File: config.mk
export PLATFORM = asap7
export DESIGN_NAME = request_queue
export DESIGN_NICKNAME = d
export VERILOG_FILES = /design/src/rtl/global_defs.sv /design/src/rtl/request_queue.sv
export SDC_FILE = /design/constraint.sdc
export NUM_CORES = 1
export LEC_CHECK = 0
export CORE_MARGIN = 1.5
export CORE_UTILIZATION = 45
export CORNER = WC
export CTS_CLUSTER_DIAMETER = 40
export CTS_CLUSTER_SIZE = 30
export DETAILED_ROUTE_END_ITERATION = 16
export DONT_BUFFER_PORTS = 1
export HOLD_SLACK_MARGIN = 8.0
export PLACE_DENSITY = 0.67
export SLEW_MARGIN = 40
export SYNTH_ARGS = -nofsm -noshare
export SYNTH_HDL_FRONTEND = slang
export SYNTH_SLANG_ARGS = --single-unit
export TNS_END_PERCENT = 50
File: constraint.sdc
# times in ps, capacitances in fF
create_clock -name clk -period 685 [get_ports clk]
set_input_delay 0 -clock clk [delete_from_list [all_inputs] [get_ports clk]]
set_output_delay 0 -clock clk [all_outputs]
set_load 2 [all_outputs]
File: src/rtl/global_defs.sv
// Shared types for the trace-driven DRAM front end.
// Parser opcodes, address width and request-queue types.
package global_defs;

  localparam int ADDRESS_WIDTH = 34;

  typedef enum logic [1:0] {
    NOP   = 2'd0,
    READ  = 2'd1,
    WRITE = 2'd2
  } parsed_op_t;

  typedef enum logic [1:0] {
    Q_EMPTY  = 2'd0,
    Q_ACTIVE = 2'd1,
    Q_FULL   = 2'd2
  } queue_state_t;

  typedef struct packed {
    parsed_op_t               opcode;
    logic [ADDRESS_WIDTH-1:0] address;
  } queue_entry_t;

endpackage

File: src/rtl/request_queue.sv
// In-order request queue between the trace parser and DRAM scheduler.
// Ports: clk, rst_n (sync, active low); op_ready_s/opcode/address from
// the parser (captured on strobe rising edge); req_* valid/ready head
// view; req_age head age; count/full/empty/overflow status; state debug.
// Build option: define REQUEST_QUEUE_AGE_EN for per-entry age counters.
module request_queue
  import global_defs::*;
#(
  parameter int DEPTH     = 16,
  parameter int AGE_WIDTH = 8
) (
  input  logic                     clk,
  input  logic                     rst_n,
  input  logic                     op_ready_s,
  input  parsed_op_t               opcode,
  input  logic [ADDRESS_WIDTH-1:0] address,
  output logic                     req_valid,
  output parsed_op_t               req_opcode,
  output logic [ADDRESS_WIDTH-1:0] req_address,
  input  logic                     req_ready,
  output logic [AGE_WIDTH-1:0]     req_age,
  output logic [$clog2(DEPTH+1)-1:0] count,
  output logic                     full,
  output logic                     empty,
  output logic                     overflow,
  output queue_state_t             state
);

  localparam int PW = $clog2(DEPTH);
  localparam int CW = $clog2(DEPTH+1);

  queue_entry_t   mem [DEPTH];
  logic [PW-1:0]  head;
  logic [PW-1:0]  tail;
  logic [CW-1:0]  count_nxt;
  logic           strobe_q;
  logic           enq;
  logic           deq;
  logic           accept;
  logic           drop;
  queue_state_t   state_nxt;

  // Explicit wrap so non-power-of-two depths work.
  function automatic logic [PW-1:0] ptr_inc(input logic [PW-1:0] p);
    return (p == PW'(DEPTH-1)) ? '0 : p + 1'b1;
  endfunction

  assign enq    = op_ready_s & ~strobe_q & (opcode != NOP);
  assign deq    = req_valid & req_ready;
  // When full, a same-cycle dequeue frees the slot being written.
  assign accept = enq & (~full | deq);
  assign drop   = enq & full & ~deq;

  assign empty = (count == '0);
  assign full  = (count == CW'(DEPTH));

  assign req_valid   = ~empty;
  assign req_opcode  = empty ? NOP : mem[head].opcode;
  assign req_address = empty ? '0 : mem[head].address;

  always_comb begin
    count_nxt = count;
    unique case (1'b1)
      accept & ~deq: count_nxt = count + 1'b1;
      deq & ~accept: count_nxt = count - 1'b1;
      default:       count_nxt = count;
    endcase
  end

  always_ff @(posedge clk) begin
    if (!rst_n) begin
      head     <= '0;
      tail     <= '0;
      count    <= '0;
      strobe_q <= 1'b0;
      overflow <= 1'b0;
    end else begin
      strobe_q <= op_ready_s;
      count    <= count_nxt;
      if (accept) tail <= ptr_inc(tail);
      if (deq)    head <= ptr_inc(head);
      if (drop)   overflow <= 1'b1;
    end
  end

  // Storage is not cleared by reset.
  always_ff @(posedge clk) begin
    if (rst_n && accept) begin
      mem[tail].opcode  <= opcode;
      mem[tail].address <= address;
    end
  end

  always_ff @(posedge clk) begin
    if (!rst_n) state <= Q_EMPTY;
    else        state <= state_nxt;
  end

  always_comb begin
    state_nxt = state;
    unique case (state)
      Q_EMPTY: begin
        if (accept)
          state_nxt = (count_nxt == CW'(DEPTH)) ? Q_FULL : Q_ACTIVE;
      end
      Q_ACTIVE: begin
        if (count_nxt == '0)
          state_nxt = Q_EMPTY;
        else if (count_nxt == CW'(DEPTH))
          state_nxt = Q_FULL;
      end
      Q_FULL: begin
        if (count_nxt != CW'(DEPTH))
          state_nxt = Q_ACTIVE;
      end
      default: state_nxt = Q_EMPTY;
    endcase
  end

`ifdef REQUEST_QUEUE_AGE_EN
  logic [DEPTH-1:0]     vld;
  logic [AGE_WIDTH-1:0] age [DEPTH];

  // A write to a slot wins over the head clear on the same slot
  // (full with simultaneous enqueue and dequeue).
  always_ff @(posedge clk) begin
    if (!rst_n) begin
      vld <= '0;
      for (int i = 0; i < DEPTH; i++) age[i] <= '0;
    end else begin
      for (int i = 0; i < DEPTH; i++) begin
        if (accept && tail == PW'(i)) begin
          vld[i] <= 1'b1;
          age[i] <= '0;
        end else if (deq && head == PW'(i)) begin
          vld[i] <= 1'b0;
        end else if (vld[i] && age[i] != '1) begin
          age[i] <= age[i] + 1'b1;
        end
      end
    end
  end

  assign req_age = empty ? '0 : age[head];
`else
  assign req_age = '0;
`endif

endmodule
==> qor.txt <==
Core footprint = 889 µm²
Detail-routed via count per cell = 7.45
Syn avg cell area = 0.124 µm²
Tot GR Track Use = 9.16%
Diodes inserted = 0
Worst-skew pair later-pin latency = 142 ps
Routed length on M2 = 3.42 mm
Rel. slew slack = 45.1%
RSZ-0062 raised after global routing = no
Per-cell routed wire length = 2.32 µm
Setup TNS = 0 ps
1st-pass router iterations = 4
Clock buffer count from CTS = 23
Yosys Warn Count = 1
Largest net degree at the start of global routing = 72
Fillers = 4281
Cell area after layout = 432 µm²
Clock Path Buffers = 3
Synth Cell Area = 404 µm²
Routability cong. = 0.551
Largest area contributor in the netlist = DFFHQNx1
Number of synthesized register bits = 597
WL M4 = 793 µm
DIE WIDTH = 33.0 µm
Final Non-Filler Cells = 3679
Synth top area share = 43.1%
Net Switching = 0.701 mW
Die area = 1090 µm²
Routed Antenna Nets = 0
Worst endpoint required time = 810 ps
I/O Buffers = 0
Max Cap Violations = 0
Synth cell count leaders = DFFHQNx1 (597), NOR2x1 (585), AO21x1 (580)
Status = complete, no violations
# DRC = 0
Hold WC Path Type = input port to flop
Synthesized instance count = 3272
Power density over the cells = 5430 nW/µm²
Post-CTS sizing = 0
Worst Setup End Kind = flop
Vias = 27.4k
Fmax = 1530 MHz
Sw Ratio = 29.9%
Initial core utilization = 45.5%
Startpoint types = flop
H-tree depth = 1
Worst IR Drop VDD = 0.00245 V
Clk_skew = 16.9 ps
Area added between synthesis and finish = 6.91%
Routed WL = 8.52 mm
Pleak = 5430 nW
Count of final hold-check violations = 0
Worst hold slack = 12.7 ps
Crit share post-route = 95.7%
Distinct cells, synth = 35
Combinational power share = 37.5%
Count leader, synth = DFFHQNx1
Slew @ Worst Pin = 176 ps
Root buf cell = BUFx8
Synth top area cells = DFFHQNx1 (43%), NOR2x1 (13%), AO21x1 (13%)
Crit Path Class = flop to flop
Post-DP HPWL = 5.20 mm
# clock sinks = 597
Clock power frac = 18.5%
Iter 0 DRT Violations = 786
Core Util, Final = 48.6%
Post-Place Cells = 3359
Critical Path Fanout Max = 5
Main synth FF type = DFFHQNx1
Chip Height = 33.0 µm
Final slew viol count = 0
DP Area = 401 µm²
Seq/Total Area, Yosys = 43.1%
# rows = 110
Pint = 1.64 mW
Asr flop ratio synth = 0%
Share of total power in sequential cells = 44.0%
CTS tree = built
Nets = 3436
GRT Residual Overflow = 0
M3 Wirelength = 4.17 mm
Post-layout min period = 655 ps
Worst path arrival time = 780 ps
I/O pins = 95
Final setup violating endpoints = 0
First-pass GRT wire length = 13.1 mm
Vias in the first global route = 25.3k
Ratio of cells with drive above 1 in the final layout = 23.4%
Clock transition at path regs = 32 ps
-- cell usage in the layout (no fill, tap or decap), types with 2 or more instances in the layout --
master | netlist | routed
INVx4 | 0 | 2
OR3x1 | 147 | 147
AND2x4 | 8 | 8
DFFHQNx3 | 0 | 3
BUFx16f | 0 | 27
OA21x2 | 36 | 36
INVx1 | 309 | 305
INVx3 | 0 | 2
OA211x2 | 293 | 293
BUFx5 | 0 | 17
NAND2x1 | 296 | 296
NOR2x1 | 585 | 585
AND2x2 | 19 | 19
BUFx2 | 236 | 296
AND3x1 | 79 | 79
AND4x2 | 2 | 2
OR4x1 | 3 | 3
AND5x2 | 5 | 5
BUFx12f | 0 | 4
BUFx8 | 0 | 3
AO21x1 | 580 | 580
BUFx3 | 32 | 22
TIELOx1 | 1 | 8
BUFx12 | 0 | 2
OAI21x1 | 3 | 3
BUFx10 | 0 | 2
BUFx6f | 18 | 35
OR5x1 | 2 | 2
OR2x2 | 3 | 3
DFFHQNx1 | 597 | 593
XNOR2x2 | 5 | 5
-- logic make-up (layout without fill, tap and decap cells) --
logic type               count (synthesis)  in the layout  synth area share, %
AND/OR/NAND/NOR                       1152           1152                 25.4
AO/OA/AOI/OAI                          920            920                 22.3
adder cells (fa/ha/maj)                  1              1               0.0505
buffers and inverters                  595            719                 8.94
XOR/XNOR                                 6              6                0.238
flip-flops                             597            597                 43.1
other                                    1              8               0.0108
-- worst paths after layout --
path / startpoint / end / slack (ps) / depth (start not counted)
min: address[18] / mem[9][18]$_DFFE_PP_ / 13 / 5
max reg2reg: strobe_q$_SDFF_PN0_ / state[1]$_SDFFE_PN0P_ / 30 / 11
max: strobe_q$_SDFF_PN0_ / state[1]$_SDFFE_PN0P_ / 30 / 11
min reg2reg: head[2]$_SDFFE_PN0P_ / head[2]$_SDFFE_PN0P_ / 102 / 2
-- cell type report --
cell class	instances	area (µm²)	share of cell area [%]
clock buffer	32	7.73	1.79
clock inverter	1	0.146	0.0337
inverter	309	13.7	3.16
multi-input combinational	2079	194	44.9
sequential	597	174	40.3
tap	276	8.05	1.86
tie	8	0.350	0.0810
timing repair buffer	377	34.1	7.88
-- through the flow --
stage,setup slack (ps),power (mW)
2_1_floorplan,71.1,1.79
3_3_place_gp,57.7,1.87
3_5_place_dp,40.6,1.89
4_1_cts,19.6,2.34
5_1_grt,16.3,2.42
6_report,29.6,2.35
-- routing by layer --
layer | vias to the layer above | share of wire (%) | GRT usage, %
M7 | - | 0 | 0
M3 | 1297 | 49 | 19.4
M4 | 106 | 9.3 | 1.68
M5 | 0 | 1.6 | 1.07
M1 | 10900 | - | -
M6 | 0 | 0 | 0
M2 | 15100 | 40 | 22.0
-- power by group through the flow --
| stage | Sequential, mW | Clock [mW] | Combinational [mW] |
|---|---|---|---|
| after floorplan | 1.05 | 0 | 0.744 |
| after global placement | 1.06 | 0 | 0.812 |
| after detailed placement | 1.06 | 0 | 0.825 |
| after CTS | 1.03 | 0.440 | 0.868 |
| after global routing | 1.04 | 0.460 | 0.927 |
| final | 1.03 | 0.434 | 0.879 |
-- sequential cells by signal (all words and copies together) (netlist names), named ones only --
name / cells
mem: 576
count: 5
head: 4
tail: 4
state: 2
overflow: 1
strobe_q: 1
-- worst max-delay path: stages, from the launching register on --
cell      delay (ps)
DFFHQNx1          86
OA211x2           72
BUFx2             44
OR3x1             58
INVx1             31
FAx1             102
INVx1             36
OR5x1             81
OAI21x1           16
OA211x2           45
AND2x2            31
AND3x1            34
-- timing repair --
action / CTS / global route
endpoints found under the hold margin: 597 / 0
setup endpoints to repair: 0 / 6
hold buffers: 273 / 0
setup buffers: 0 / 2
Power figures use the tool's default switching activity.
